[src/rtl/sync_edge_timestamper.sv]
// Synchronises and glitch-filters LSYNC/RSYNC, timestamps accepted edges against a
// free-running timebase, and reports SYNC falls with a direction flag and order check.
module sync_edge_timestamper #(
    parameter int CNT_W    = 32,
    parameter int FILT_LEN = 4
) (
    input  logic             clk,
    input  logic             reset_n,
    input  logic             enable,
    input  logic             lsync_in,
    input  logic             rsync_in,
    output logic [CNT_W-1:0] timebase,
    output logic [CNT_W-1:0] lsync_rise_time,
    output logic [CNT_W-1:0] lsync_fall_time,
    output logic [CNT_W-1:0] rsync_rise_time,
    output logic [CNT_W-1:0] rsync_fall_time,
    output logic             scan_dir,
    output logic             sync_pulse,
    output logic             seq_error,
    output logic [7:0]       seq_err_count
);

    localparam logic [1:0]       ST_IDLE   = 2'd0;
    localparam logic [1:0]       ST_EXP_R  = 2'd1;
    localparam logic [1:0]       ST_EXP_L  = 2'd2;
    localparam logic [3:0]       FILT_LAST = 4'(FILT_LEN - 1);
    localparam logic [CNT_W-1:0] TB_ONE    = {{(CNT_W-1){1'b0}}, 1'b1};

    logic             sync1_l_r, s_l_r, sync1_r_r, s_r_r;
    logic             filt_l_r, filt_r_r;
    logic [3:0]       cnt_l_r, cnt_r_r;
    logic [CNT_W-1:0] cand_l_r, cand_r_r;
    logic [1:0]       state_r;
    logic             pend_r, pend_side_r;

    logic             mis_l_s, acc_l_s, mis_r_s, acc_r_s;
    logic [CNT_W-1:0] cand_nxt_l_s, cand_nxt_r_s;
    logic             rise_l_s, fall_l_s, rise_r_s, fall_r_s;
    logic             rep_vld_s, rep_side_s, rep_err_s;
    logic             pend_set_s, pend_side_nxt_s;
    logic [1:0]       state_nxt_s;

    // Free-running timebase, paused while disabled.
    always_ff @(posedge clk or negedge reset_n) begin
        if (!reset_n) begin
            timebase <= '0;
        end else if (enable) begin
            timebase <= timebase + TB_ONE;
        end
    end

    // Two-flop synchronisers for both raw inputs.
    always_ff @(posedge clk or negedge reset_n) begin
        if (!reset_n) begin
            sync1_l_r <= 1'b0;
            s_l_r     <= 1'b0;
            sync1_r_r <= 1'b0;
            s_r_r     <= 1'b0;
        end else begin
            sync1_l_r <= lsync_in;
            s_l_r     <= sync1_l_r;
            sync1_r_r <= rsync_in;
            s_r_r     <= sync1_r_r;
        end
    end

    // Filter decode; the candidate bypass lets a one-sample filter report its own edge.
    always_comb begin
        mis_l_s      = (s_l_r != filt_l_r);
        acc_l_s      = mis_l_s && (cnt_l_r == FILT_LAST);
        mis_r_s      = (s_r_r != filt_r_r);
        acc_r_s      = mis_r_s && (cnt_r_r == FILT_LAST);
        if (cnt_l_r == 4'd0) begin
            cand_nxt_l_s = timebase;
        end else begin
            cand_nxt_l_s = cand_l_r;
        end
        if (cnt_r_r == 4'd0) begin
            cand_nxt_r_s = timebase;
        end else begin
            cand_nxt_r_s = cand_r_r;
        end
        rise_l_s = acc_l_s && !filt_l_r && enable;
        fall_l_s = acc_l_s &&  filt_l_r && enable;
        rise_r_s = acc_r_s && !filt_r_r && enable;
        fall_r_s = acc_r_s &&  filt_r_r && enable;
    end

    // Glitch filters: level changes only after FILT_LEN consecutive mismatching samples.
    always_ff @(posedge clk or negedge reset_n) begin
        if (!reset_n) begin
            filt_l_r <= 1'b0;
            filt_r_r <= 1'b0;
            cnt_l_r  <= 4'd0;
            cnt_r_r  <= 4'd0;
            cand_l_r <= '0;
            cand_r_r <= '0;
        end else begin
            if (!mis_l_s || acc_l_s) begin
                cnt_l_r <= 4'd0;
            end else begin
                cnt_l_r <= cnt_l_r + 4'd1;
            end
            if (!mis_r_s || acc_r_s) begin
                cnt_r_r <= 4'd0;
            end else begin
                cnt_r_r <= cnt_r_r + 4'd1;
            end
            if (acc_l_s) begin
                filt_l_r <= ~filt_l_r;
            end
            if (acc_r_s) begin
                filt_r_r <= ~filt_r_r;
            end
            if (mis_l_s && (cnt_l_r == 4'd0)) begin
                cand_l_r <= timebase;
            end
            if (mis_r_s && (cnt_r_r == 4'd0)) begin
                cand_r_r <= timebase;
            end
        end
    end

    // Timestamp capture on accepted edges.
    always_ff @(posedge clk or negedge reset_n) begin
        if (!reset_n) begin
            lsync_rise_time <= '0;
            lsync_fall_time <= '0;
            rsync_rise_time <= '0;
            rsync_fall_time <= '0;
        end else begin
            if (rise_l_s) begin
                lsync_rise_time <= cand_nxt_l_s;
            end
            if (fall_l_s) begin
                lsync_fall_time <= cand_nxt_l_s;
            end
            if (rise_r_s) begin
                rsync_rise_time <= cand_nxt_r_s;
            end
            if (fall_r_s) begin
                rsync_fall_time <= cand_nxt_r_s;
            end
        end
    end

    // Choose which fall to report; on a tie the side the FSM expects goes first.
    always_comb begin
        rep_vld_s       = 1'b0;
        rep_side_s      = 1'b0;
        pend_set_s      = 1'b0;
        pend_side_nxt_s = 1'b0;
        if (fall_l_s && fall_r_s) begin
            rep_vld_s  = 1'b1;
            pend_set_s = 1'b1;
            case (state_r)
                ST_EXP_L: rep_side_s = 1'b1;
                default:  rep_side_s = 1'b0;
            endcase
            pend_side_nxt_s = ~rep_side_s;
        end else if (fall_l_s) begin
            rep_vld_s  = 1'b1;
            rep_side_s = 1'b1;
        end else if (fall_r_s) begin
            rep_vld_s  = 1'b1;
            rep_side_s = 1'b0;
        end else if (pend_r) begin
            rep_vld_s  = 1'b1;
            rep_side_s = pend_side_r;
        end else begin
            rep_vld_s  = 1'b0;
        end
        // A fall always leads to "expect the other side"; staying put means a repeat.
        state_nxt_s = rep_side_s ? ST_EXP_R : ST_EXP_L;
        rep_err_s   = rep_vld_s && (state_r == state_nxt_s);
    end

    // Fall reporting, alternation FSM and saturating error counter.
    always_ff @(posedge clk or negedge reset_n) begin
        if (!reset_n) begin
            state_r       <= ST_IDLE;
            pend_r        <= 1'b0;
            pend_side_r   <= 1'b0;
            scan_dir      <= 1'b0;
            sync_pulse    <= 1'b0;
            seq_error     <= 1'b0;
            seq_err_count <= 8'd0;
        end else begin
            sync_pulse  <= rep_vld_s;
            seq_error   <= rep_err_s;
            pend_r      <= pend_set_s;
            pend_side_r <= pend_side_nxt_s;
            if (rep_vld_s) begin
                scan_dir <= rep_side_s;
                state_r  <= state_nxt_s;
            end
            if (rep_err_s && (seq_err_count != 8'hFF)) begin
                seq_err_count <= seq_err_count + 8'd1;
            end
        end
    end

endmodule

[config.mk]
export PLATFORM = ihp-sg13g2
export DESIGN_NAME = sync_edge_timestamper
export DESIGN_NICKNAME = d
export VERILOG_FILES = /design/src/rtl/sync_edge_timestamper.sv
export SDC_FILE = /design/constraint.sdc
export NUM_CORES = 1
export LEC_CHECK = 0
export ABC_CLOCK_PERIOD_IN_PS = 2800
export BUFFER_PORTS_ARGS = -buffer_cell sg13g2_buf_2
export CAP_MARGIN = 25
export CORE_MARGIN = 24
export CORE_UTILIZATION = 42
export CTS_BUF_LIST = sg13g2_buf_8
export CTS_CLUSTER_DIAMETER = 50
export CTS_CLUSTER_SIZE = 5
export DETAILED_ROUTE_END_ITERATION = 10
export GPL_TIMING_DRIVEN = 1
export SLEW_MARGIN = 20
export SYNTH_ARGS = -nofsm -noshare
export SYNTH_HDL_FRONTEND = slang
export SYNTH_SLANG_ARGS = --single-unit
[constraint.sdc]
create_clock -name clk -period 2.8 [get_ports clk]
set_clock_uncertainty 0.05 [all_clocks]
set_input_delay 0.84 -clock clk [delete_from_list [all_inputs] [get_ports clk]]
set_output_delay 0.84 -clock clk [all_outputs]
set_load 0.01 [all_outputs]
[ihp-sg13g2_excerpts/config.mk]
# From ihp-sg13g2/config.mk (excerpt)
# The design's config.mk overrides what is set with ?=.
export DONT_USE_CELLS += \
sg13g2_lgcp_1 \
sg13g2_sighold \
sg13g2_slgcp_1 \
sg13g2_dfrbp_2
export CORE_MARGIN ?= 17.5
export PLACE_DENSITY ?= 0.65
export MIN_ROUTING_LAYER    ?= Metal2
export MAX_ROUTING_LAYER    ?= Metal5
[ihp-sg13g2_excerpts/tech.lef]
# From ihp-sg13g2/lef/sg13g2_tech.lef (excerpt)
LAYER Metal2
  TYPE ROUTING ;
  DIRECTION VERTICAL ;
  PITCH 0.48 ;
  WIDTH 0.20 ;
END Metal2
LAYER Metal3
  TYPE ROUTING ;
  DIRECTION HORIZONTAL ;
  PITCH 0.42 ;
  WIDTH 0.20 ;
END Metal3
LAYER Metal4
  TYPE ROUTING ;
  DIRECTION VERTICAL ;
  PITCH 0.48 ;
  WIDTH 0.20 ;
END Metal4
LAYER Metal5
  TYPE ROUTING ;
  DIRECTION HORIZONTAL ;
  PITCH 0.42 ;
  WIDTH 0.20 ;
END Metal5
# From ihp-sg13g2/lef/sg13g2_stdcell.lef (excerpt)
SITE CoreSite
  CLASS CORE ;
  SIZE 0.48 BY 3.78 ;
END CoreSite
[ihp-sg13g2_excerpts/setRC.tcl]
# From ihp-sg13g2/setRC.tcl (excerpt)
# kohm/um and pF/um, for estimates until the routed wires are extracted.
set_layer_rc -layer Metal2 -resistance 2.53519E-03 -capacitance 1.69121E-04
set_layer_rc -layer Metal3 -resistance 1.54329E-03 -capacitance 1.82832E-04
set_layer_rc -layer Metal4 -resistance 6.31424E-04 -capacitance 1.66454E-04
set_layer_rc -layer Metal5 -resistance 6.84051E-04 -capacitance 8.57431E-05
set_wire_rc -signal -resistance 2.07259E-03 -capacitance 1.73072E-04
set_wire_rc -clock -resistance 2.48603E-03 -capacitance 1.44812E-04
[ihp-sg13g2_excerpts/cells.lib]
/* Excerpt of the cell library that the flow read, with its values unchanged. It holds, for a
   selection of cell families, the type with the most total area after synthesis (run 1). It also
   covers part of the worst setup path after synthesis (run 1). Delay tables are given for some arcs
   of that path, cut to the rows and columns near its slews and loads. Of an arc's conditions, only
   those that set its delay on the path are kept. The other tables are samples, cut to their first
   index points. Other cells, attributes and tables are omitted. */
/* ihp-sg13g2/lib/sg13g2_stdcell_typ_1p20V_25C.lib */
library (sg13g2_stdcell_typ_1p20V_25C) {
  delay_model : table_lookup;
  capacitive_load_unit (1,pf);
  leakage_power_unit : "1pW";
  time_unit : "1ns";
  voltage_unit : "1V";
  nom_temperature : 25;
  nom_voltage : 1.2;
  operating_conditions (sg13g2_stdcell_typ_1p20V_25C) {
    process : 1;
    temperature : 25;
    voltage : 1.2;
  }
  power_lut_template (POWER_7x7ds1) {
    variable_1 : input_transition_time;
    variable_2 : total_output_net_capacitance;
  }
  lu_table_template (TIMING_DELAY_7x7ds1) {
    variable_1 : input_net_transition;
    variable_2 : total_output_net_capacitance;
  }
  power_lut_template (passive_POWER_7x1ds1) {
    variable_1 : input_transition_time;
  }
  cell (sg13g2_buf_4) {
    area : 14.5152;
    pin (X) {
      direction : "output";
      function : "A";
      max_capacitance : 1.2;
      timing () {
        related_pin : "A";
        timing_sense : positive_unate;
        timing_type : combinational;
        cell_fall (TIMING_DELAY_7x7ds1) {
          index_1 ("0.0186, 0.0966, 0.174");
          index_2 ("0.001, 0.0936, 0.156");
          values ( \
            "0.0624446, 0.126646, 0.162059", \
            "0.0998451, 0.165055, 0.200625", \
            "0.124525, 0.191821, 0.227359" \
          );
        }
      }
    }
    pin (A) {
      direction : "input";
      capacitance : 0.00370215;
      rise_capacitance : 0.0038592;
      fall_capacitance : 0.00354511;
    }
  }
  cell (sg13g2_dfrbpq_1) {
    area : 48.9888;
    cell_leakage_power : 510.516;
    pin (Q) {
      direction : "output";
      function : "IQ";
      max_capacitance : 0.3;
    }
    pin (CLK) {
      direction : "input";
      capacitance : 0.00276968;
      rise_capacitance : 0.00296935;
      fall_capacitance : 0.00253673;
      internal_power () {
        rise_power (passive_POWER_7x1ds1) {
          index_1 ("0.0186, 0.0966, 0.174");
          values ( \
            "0.0110468, 0.0106605, 0.0106869" \
          );
        }
      }
    }
    pin (D) {
      direction : "input";
      capacitance : 0.00141962;
      rise_capacitance : 0.00140953;
      fall_capacitance : 0.00142972;
    }
    pin (RESET_B) {
      direction : "input";
      capacitance : 0.00508666;
      rise_capacitance : 0.00509659;
      fall_capacitance : 0.00507838;
    }
    ff (IQ,IQN) {
      clear : "RESET_B'";
      clocked_on : "CLK";
      next_state : "D";
    }
  }
  cell (sg13g2_mux2_1) {
    area : 18.144;
    cell_leakage_power : 246.339;
    pin (X) {
      direction : "output";
      function : "(!S*A0)+(S*A1)";
      max_capacitance : 0.3;
      internal_power () {
        related_pin : "S";
        rise_power (POWER_7x7ds1) {
          index_1 ("0.0186, 0.0966");
          index_2 ("0.001, 0.0234, 0.039");
          values ( \
            "0.00907677, 0.00945737, 0.00948487", \
            "0.00898543, 0.00934673, 0.00940513" \
          );
        }
      }
    }
    pin (A0) {
      direction : "input";
      capacitance : 0.00278055;
      rise_capacitance : 0.00282301;
      fall_capacitance : 0.00273808;
    }
    pin (A1) {
      direction : "input";
      capacitance : 0.00288461;
      rise_capacitance : 0.0029269;
      fall_capacitance : 0.00284232;
    }
    pin (S) {
      direction : "input";
      capacitance : 0.00505031;
      rise_capacitance : 0.00509659;
      fall_capacitance : 0.00500403;
    }
  }
  cell (sg13g2_nand4_1) {
    area : 10.8864;
    pin (Y) {
      direction : "output";
      function : "!(A*B*C*D)";
      max_capacitance : 0.3;
      timing () {
        related_pin : "D";
        timing_sense : negative_unate;
        timing_type : combinational;
        cell_fall (TIMING_DELAY_7x7ds1) {
          index_1 ("0.0186, 0.0966, 0.174");
          index_2 ("0.001, 0.0234");
          values ( \
            "0.0829563, 0.26089", \
            "0.108794, 0.289985", \
            "0.1265, 0.313436" \
          );
        }
      }
    }
    pin (A) {
      direction : "input";
      capacitance : 0.00287103;
      rise_capacitance : 0.00290247;
      fall_capacitance : 0.00283958;
    }
    pin (B) {
      direction : "input";
      capacitance : 0.00301034;
      rise_capacitance : 0.00310698;
      fall_capacitance : 0.00291369;
    }
    pin (C) {
      direction : "input";
      capacitance : 0.00302907;
      rise_capacitance : 0.00313842;
      fall_capacitance : 0.00291972;
    }
    pin (D) {
      direction : "input";
      capacitance : 0.00299934;
      rise_capacitance : 0.00312127;
      fall_capacitance : 0.00287742;
    }
  }
  cell (sg13g2_nor3_2) {
    area : 16.3296;
    pin (Y) {
      direction : "output";
      function : "!(A+B+C)";
      max_capacitance : 0.6;
      timing () {
        related_pin : "A";
        timing_sense : negative_unate;
        timing_type : combinational;
        cell_rise (TIMING_DELAY_7x7ds1) {
          index_1 ("0.0186, 0.0966");
          index_2 ("0.001, 0.0468");
          values ( \
            "0.0698204, 0.274513", \
            "0.0948904, 0.301871" \
          );
        }
      }
    }
    pin (A) {
      direction : "input";
      capacitance : 0.00575969;
      rise_capacitance : 0.00569391;
      fall_capacitance : 0.00582547;
    }
    pin (B) {
      direction : "input";
      capacitance : 0.0057518;
      rise_capacitance : 0.00575015;
      fall_capacitance : 0.00575344;
    }
    pin (C) {
      direction : "input";
      capacitance : 0.00557185;
      rise_capacitance : 0.00574315;
      fall_capacitance : 0.00540054;
    }
  }
  cell (sg13g2_xnor2_1) {
    area : 14.5152;
    cell_leakage_power : 194.767;
    pin (Y) {
      direction : "output";
      function : "!(A^B)";
      max_capacitance : 0.3;
      timing () {
        related_pin : "B";
        timing_sense : positive_unate;
        timing_type : combinational;
        when : "A";
        cell_fall (TIMING_DELAY_7x7ds1) {
          index_1 ("0.0966, 0.174");
          index_2 ("0.001, 0.0234");
          values ( \
            "0.103958, 0.197621", \
            "0.124748, 0.219568" \
          );
        }
      }
    }
    pin (A) {
      direction : "input";
      capacitance : 0.00562179;
      rise_capacitance : 0.00565498;
      fall_capacitance : 0.0055886;
    }
    pin (B) {
      direction : "input";
      capacitance : 0.00508831;
      rise_capacitance : 0.00510961;
      fall_capacitance : 0.00506701;
    }
  }
}
* Yosys cells after proc, flatten, opt, wreduce, memory -nomap -nowiden
Index checks and enable logic that the tools add are counted.
Word-level totals: input bits 5, output and inout port bits 171, register bits after elaboration 253, logic and storage cells 76
Operators by class: bitwise logic cells 3, equality and inequality tests 7, muxes and demuxes 17, reductions and logical operators 23, add/sub/neg operators 4
Operators with widths (number):
- $mux 32 | 2
- $add 32x1->32 const B | 1
- $logic_and 1x1->1 | 15
- $mux 1 | 12
- $add 4x1->4 const B | 2
- $add 8x1->8 const B | 1
- $eq 4x2->1 const B | 2
- $logic_not 4->1 | 2
- $mux 4 | 2
- $ne 8x8->1 const B | 1
- $logic_not 1->1 | 4
- $not 1->1 | 3
- $eq 2x2->1 | 1
- $eq 2x2->1 const B | 1
- $logic_or 1x1->1 | 2
- $mux 2 | 1
- $ne 1x1->1 | 2

* Logic depth before layout (Yosys ltp)
Gate-level depths: netlist (run 1).
word-level depth 11, mapped depth 9, depth with buffers taken out 5

* Least setup slack after synthesis (run 1)
No wires, ideal clock.
kind in2reg, start point input port enable, end point register timebase[18], arrival 1.788 ns, setup time 0.122 ns, slack 0.840 ns, path buffers 3, required time 2.628 ns, stages on the path 8, cell sequence buf_8 > nand4_1 > buf_4 > nor3_2 > and3_1 > buf_8 > nand4_1 > xnor2_1
RTL lines:
- start: declaration | line 9 | input logic enable,
- end signal: assignment | line 48 | timebase <= timebase + TB_ONE;
- end: declaration | line 12 | output logic [CNT_W-1:0] timebase,

* Use of the excerpt's cells after synthesis (run 1)
Instances and area:
- dfrbpq_1 | number 252, total area 12345.2 um2
- mux2_1 | number 248, total area 4499.7 um2
- xnor2_1 | number 32, total area 464.5 um2
- nand4_1 | number 11, total area 119.8 um2
- buf_4 | number 2, total area 29.0 um2
- nor3_2 | number 1, total area 16.3 um2
- other types (25) | number 221, total area 2137.4 um2
- all cells | number 767, total area 19611.8 um2

* Cell delays on the worst setup path before layout (run 1)
No wires, ideal clock.
Start of the path: kind in2reg, arrival at the input port 0.8400 ns
Arcs:
- buf_8 | pins A->X, transitions rise->rise, input transition 0.0000 ns, fanout 8, output load 0.0265 pF, cell delay 0.0568 ns, output arrival 0.8968 ns
- nand4_1 | pins D->Y, transitions rise->fall, input transition 0.0258 ns, fanout 1, output load 0.0036 pF, cell delay 0.1056 ns, output arrival 1.0024 ns
- buf_4 | pins A->X, transitions fall->fall, input transition 0.0787 ns, fanout 4, output load 0.0162 pF, cell delay 0.1019 ns, output arrival 1.1043 ns
- nor3_2 | pins A->Y, transitions fall->rise, input transition 0.0294 ns, fanout 8, output load 0.0260 pF, cell delay 0.1854 ns, output arrival 1.2898 ns
- and3_1 | pins B->X, transitions rise->rise, input transition 0.2025 ns, fanout 1, output load 0.0087 pF, cell delay 0.1858 ns, output arrival 1.4755 ns
- buf_8 | pins A->X, transitions rise->rise, input transition 0.0571 ns, fanout 10, output load 0.0306 pF, cell delay 0.0862 ns, output arrival 1.5617 ns
- nand4_1 | pins D->Y, transitions rise->fall, input transition 0.0303 ns, fanout 1, output load 0.0051 pF, cell delay 0.1192 ns, output arrival 1.6809 ns
- xnor2_1 | pins B->Y, transitions fall->fall, input transition 0.0996 ns, fanout 1, output load 0.0014 pF, cell delay 0.1066 ns, output arrival 1.7875 ns
End of the path: arrival 1.7875 ns, required time 2.6280 ns, slack 0.8404 ns

==> results of run 1 <==
-- through the flow --
| step | utilization [%] | power (mW) | hold WS, ns |
|---|---|---|---|
| after floorplan | - | 6.897 | 0.1336 |
| after global placement | 46.46 | 7.424 | 0.1406 |
| after detailed placement | 46.46 | 7.444 | 0.1403 |
| after CTS | 49.96 | 10.19 | 0.1457 |
| after global routing | 49.96 | 10.50 | 0.1503 |
| final | 49.96 | 10.11 | 0.1427 |
-- worst min-delay path by stage --
stage / end / slack (ns) / start
after floorplan: s_l_r$_DFF_PN0_ / 0.13 / sync1_l_r$_DFF_PN0_
after global placement: s_r_r$_DFF_PN0_ / 0.14 / sync1_r_r$_DFF_PN0_
after detailed placement: s_r_r$_DFF_PN0_ / 0.14 / sync1_r_r$_DFF_PN0_
after CTS: s_r_r$_DFF_PN0_ / 0.15 / sync1_r_r$_DFF_PN0_
after global routing: s_r_r$_DFF_PN0_ / 0.15 / sync1_r_r$_DFF_PN0_
final: s_r_r$_DFF_PN0_ / 0.14 / sync1_r_r$_DFF_PN0_
-- flip-flops by register name, summed over array words and instances, names as in the netlist, 2 cells and up --
name / cells
cand_l_r: 32
cand_r_r: 32
lsync_fall_time: 32
lsync_rise_time: 32
rsync_fall_time: 32
rsync_rise_time: 32
timebase: 32
seq_err_count: 8
cnt_l_r: 4
cnt_r_r: 4
state_r: 2
-- cell usage in the layout, fill, tap and decap left out, types with 6 or more instances in the layout --
cell	count
o21ai_1	20
buf_2	184
nand2_1	32
dfrbpq_1	252
nand4_1	11
xor2_1	8
a21oi_1	7
nand3_1	9
inv_1	13
nor2_1	16
nor3_1	7
mux2_1	248
buf_1	90
and2_1	9
nor2b_1	6
buf_8	67
xnor2_1	32
-- cell type report --
class / count / area, sq um / area share [%]
clock buffer: 66 / 1557 / 6.814
clock inverter: 7 / 43.55 / 0.1906
timing repair buffer: 278 / 2390 / 10.46
inverter: 9 / 48.99 / 0.2144
sequential: 252 / 12350 / 54.04
multi-input combinational: 435 / 6461 / 28.28
-- logic make-up (layout without fill, tap and decap cells) --
family	count (synthesis)	in the layout	share of synthesized area, %
DFF	252	252	62.95
muxes	248	248	22.94
and+or+nand+nor	117	117	5.579
buffers and inverters	80	360	4.108
xor gates and xnor gates	40	40	2.960
AOI/OAI and AO/OA	30	30	1.462
-- report_power, final --
part           total [mW]  switching [mW]  internal, mW
sequential           5.67           0.193          5.48
combinational        1.69           0.777         0.916
clock                2.75            1.02          1.73
-- layer usage --
metal	up-vias	routed length (microns)	global-route usage (%)	share of wire, %
Metal1	3429	-	-	-
Metal2	2936	19270	16.54	52
Metal3	40	17430	11.88	47
Metal5	-	0	0	0
Metal4	0	178	0.04364	0.48
==> impl_metrics.toml, run 1 <==
[critical_path]
path_cells = "buf_2, nand4_1, nor3_2, nand3_1, nor4_2, xor2_1"
crit_cells = 6
rr_startpoint = "cnt_r_r[0]$_DFF_PN0_"
path_delay_family = "simple AND/OR/NAND/NOR gates"
endpoint_kind = "register"
worst-path-buf-inv = 1
cp_max_fo = 8
critPathSlowestCell = "nand3_1"
startpoint_type = "input port"
r2r_cells = 5
ff2ff_setup_slack_ns = 0.78
crit_arrival_ns = 2.23
endpoint = "timebase[22]$_DFFE_PN0P_"
r2r_end = "cand_r_r[22]$_DFFE_PN0P_"
crit_required_ns = 2.91
critPathMaxStageDelay_ns = 0.42
crit_start = "enable"
path_class = "in2reg"

[placed_design]
portBuffers = 175
dp_cells = 974
hpwl_microns = 28050
pre_cts_slack_ns = 0.3633
placed_cell_area_sq_mm = 0.02124
finalWeightedCongestion = 0.5587

[clocking]
numClockSinks = 252
clk_path_buf_depth = 3
post-cts-setup-buffers = 0
htree_levels = 3
clk_pin_slew_worst_paths_ns = 0.03
holdBufCountCts = 0
cts_buffers = 62
clock_latency_ns = 0.29
ctsRootBufferMaster = "buf_8"
cts_tree = "built"
cts-resized-gates = 0

[drt]
ant_nets = 0
vias = 6405
viasPerCell = 6.117
drt_iter0_markers = 319
drc_errors = 0
routedWlPerCell_microns = 35.22
dr.pass1.iters = 6
wirelength_microns = 36880

[timing]
slew_viol_final = 0
setup_tns_ns = 0
setup_viol = 0
period_needed_ns = 2.118
finalCritPeriodShare_pct = 75.64
relSlewSlack_pct = 71.84
rsz0062_at_grt = "no"
fmax_mhz = 472.2
fanout_violations = 0
layout_setup_ws_ns = 0.6822
hold_viol = 0
worst_slew_pin_slew_ns = 0.7060

[min_path]
hold_depth = 0
hold_path.class = "reg2reg"

[pwr]
p_per_area_mw_per_mm2 = 442.7
ir_worst_vdd_mv = 5.867
leakagePower_nw = 1592

[global_route]
grt_pass1_wl_microns = 55440
antenna_found_initial = 0
grt_pass1_vias = 7245
grtUsageTotal_pct = 7.007
grt_max_degree = 9
gr-total-overflow = 0

[layout]
fillers = 2440
drive_gt1_share_pct = 25.02
insertedDiodeCount = 0
area_delta_synth_final_pct = 16.49
design_area_sq_mm = 0.02285
nets = 1043
final_cells = 1047

[synth]
yosysMostFrequentCell = "dfrbpq_1"
ys_top_cells_by_count = "dfrbpq_1 (252), mux2_1 (248), buf_1 (36)"
syn_area_sq_mm = 0.01961
ys_seq_area_share_pct = 62.95
yosysWarnings = 1
synth_top_area_cell = "dfrbpq_1"
ys_seq_elements = 252
synth_top_area_share_pct = 62.95
synth_fp_nets = 772
postSynthCellCount = 767
synthFlopType = "dfrbpq_1"
ys_types = 31
avgSynthCellArea_sq_um = 25.57
synthTopCellsByArea = "dfrbpq_1 (63%), mux2_1 (23%), xnor2_1 (2.4%)"

[die]
start_util_pct = 42.89
die_width_microns = 264.1
dieArea_sq_mm = 0.06974
die_h_microns = 264.1
taps = 0
ios = 176
coreArea_sq_mm = 0.04572
core.rowCount = 56

[flow_run]
cap_violations = 0

[run_status]
status = "complete, no violations"
Note: power is estimated with default switching activity, not from simulation.
==> run 2: changes to the inputs <==
Settings changed: ABC_CLOCK_PERIOD_IN_PS 2800 to 2200.
Clock period 2.8 ns to 2.2 ns, I/O delays scaled along.
==> run 2 against run 1 <==
  * Die area is the same
  * Critical path type is now reg2reg
  * Count of clock-buffer cells in the layout shrank 1
  * Sequential power grew 27%
  * Largest power group unchanged
  * Non-clock buffer count grew 7
  * Clock power grew 25%
==> impl_metrics.toml, run 2 (synthesis results as in run 1) <==
[timing]
setup_viol = 0
period_needed_ns = 1.696
hold_viol = 0
setup_tns_ns = 0
layout_setup_ws_ns = 0.5040
rsz0062_at_grt = "no"
fanout_violations = 0
relSlewSlack_pct = 86.78
finalCritPeriodShare_pct = 77.09
fmax_mhz = 589.6
slew_viol_final = 0
worst_slew_pin_slew_ns = 0.3314

[min_path]
hp-start = "sync1_l_r$_DFF_PN0_"
hold_path.class = "reg2reg"

[placed_design]
portBuffers = 175
hpwl_microns = 27720
pre_cts_slack_ns = 0.2441
finalWeightedCongestion = 0.5568

[layout]
insertedDiodeCount = 0
final_cell_mix = "dfrbpq_1 (252), mux2_1 (248), buf_2 (195)"
fillers = 2510
final_common_cell = "dfrbpq_1"
area_delta_synth_final_pct = 16.69
nets = 1049
drive_gt1_share_pct = 25.76

[drt]
vias = 6491
viasPerCell = 6.170
dr.pass1.iters = 4
routedWlPerCell_microns = 34.85
drt_iter0_markers = 296
ant_nets = 0
wirelength_microns = 36670
drc_errors = 0

[die]
core.rowCount = 56
die_h_microns = 264.1
taps = 0
start_util_pct = 42.89
coreArea_sq_mm = 0.04572
dieArea_sq_mm = 0.06974
ios = 176
die_width_microns = 264.1

[global_route]
grtUsageTotal_pct = 6.924
grt_use_metal4_pct = 0
antenna_found_initial = 0
use_metal2_pct = 16.24
grt_pass1_vias = 7223
grt_max_degree = 9
gr-total-overflow = 0
grt_busiest_layer = "Metal2"
grt_pass1_wl_microns = 54880
grt_util_metal3_pct = 11.86

[clocking]
cts_tree = "built"
ctsRootBufferMaster = "buf_8"
cts-resized-gates = 0
cts_buffers = 61
post-cts-setup-buffers = 0
clock_latency_ns = 0.29
clk_path_buf_depth = 3
numClockSinks = 252
clk_pin_slew_worst_paths_ns = 0.03
holdBufCountCts = 0
htree_levels = 3

[critical_path]
path_class = "reg2reg"
crit_start = "cnt_l_r[2]$_DFF_PN0_"
worst-path-buf-inv = 3
crit_required_ns = 2.32
critPathSlowestCell = "buf_1"
critPathMaxStageDelay_ns = 0.28
endpoint_kind = "register"
path_cells = "or2_1, nor3_1, buf_1, buf_2, buf_1, mux2_1, mux2_1"
path_delay_family = "buffers and inverters"
cp_max_fo = 8
startpoint_type = "register"
rr_startpoint = "cnt_l_r[2]$_DFF_PN0_"
crit_arrival_ns = 1.81

[pwr]
p_per_area_mw_per_mm2 = 559.6
p_total_mw = 12.81
ir_worst_vdd_mv = 8.136
leakagePower_nw = 1578

[run_status]
status = "complete, no violations"

[flow_run]
cap_violations = 0
run 2: worst paths after layout:
path / endpoint / slack, ns / cells after the start
setup / recovery: lsync_rise_time[5]$_DFFE_PN0P_ / 0.50 / 7
hold / removal: s_l_r$_DFF_PN0_ / 0.13 / 0
setup reg to reg: lsync_rise_time[5]$_DFFE_PN0P_ / 0.50 / 7
hold reg to reg: s_l_r$_DFF_PN0_ / 0.13 / 0
max in group asynchronous: rsync_rise_time[14]$_DFFE_PN0P_ / 0.90 / 4
min in group asynchronous: seq_err_count[0]$_DFFE_PN0P_ / 0.62 / 1
run 2: routing by layer:
metal	vias up	part of all wire, %	routed length (microns)
Metal1	3430	-	-
Metal2	3010	52	19040
Metal3	49	47	17400
Metal4	2	0.62	229
Metal5	-	0.0055	2
run 2: per-stage QoR:
step / utilization (%) / instances / instance area, sq um / hold slack (ns)
floorplan: - / 767 / 19610 / 0.1336
global placement: 46.62 / 981 / 21320 / 0.1344
detailed placement: 46.62 / 981 / 21320 / 0.1342
CTS: 50.05 / 1052 / 22890 / 0.1318
global route: 50.05 / 1052 / 22890 / 0.1394
finish: 50.05 / 1052 / 22890 / 0.1330
run 2: cell type report:
type | count | area, sq um | share of cell area (%)
clock buffers | 65 | 1533 | 6.699
clock inverters | 6 | 36.29 | 0.1586
inverters | 9 | 48.99 | 0.2141
multi-input cells | 435 | 6461 | 28.23
flip-flops and latches | 252 | 12350 | 53.94
repair buffers | 285 | 2460 | 10.75
run 2: where the power goes:
group          internal (mW)  switching, mW
Sequential              6.97          0.255
Combinational           1.17          0.958
Clock                   2.17           1.28
Total                   10.3           2.50
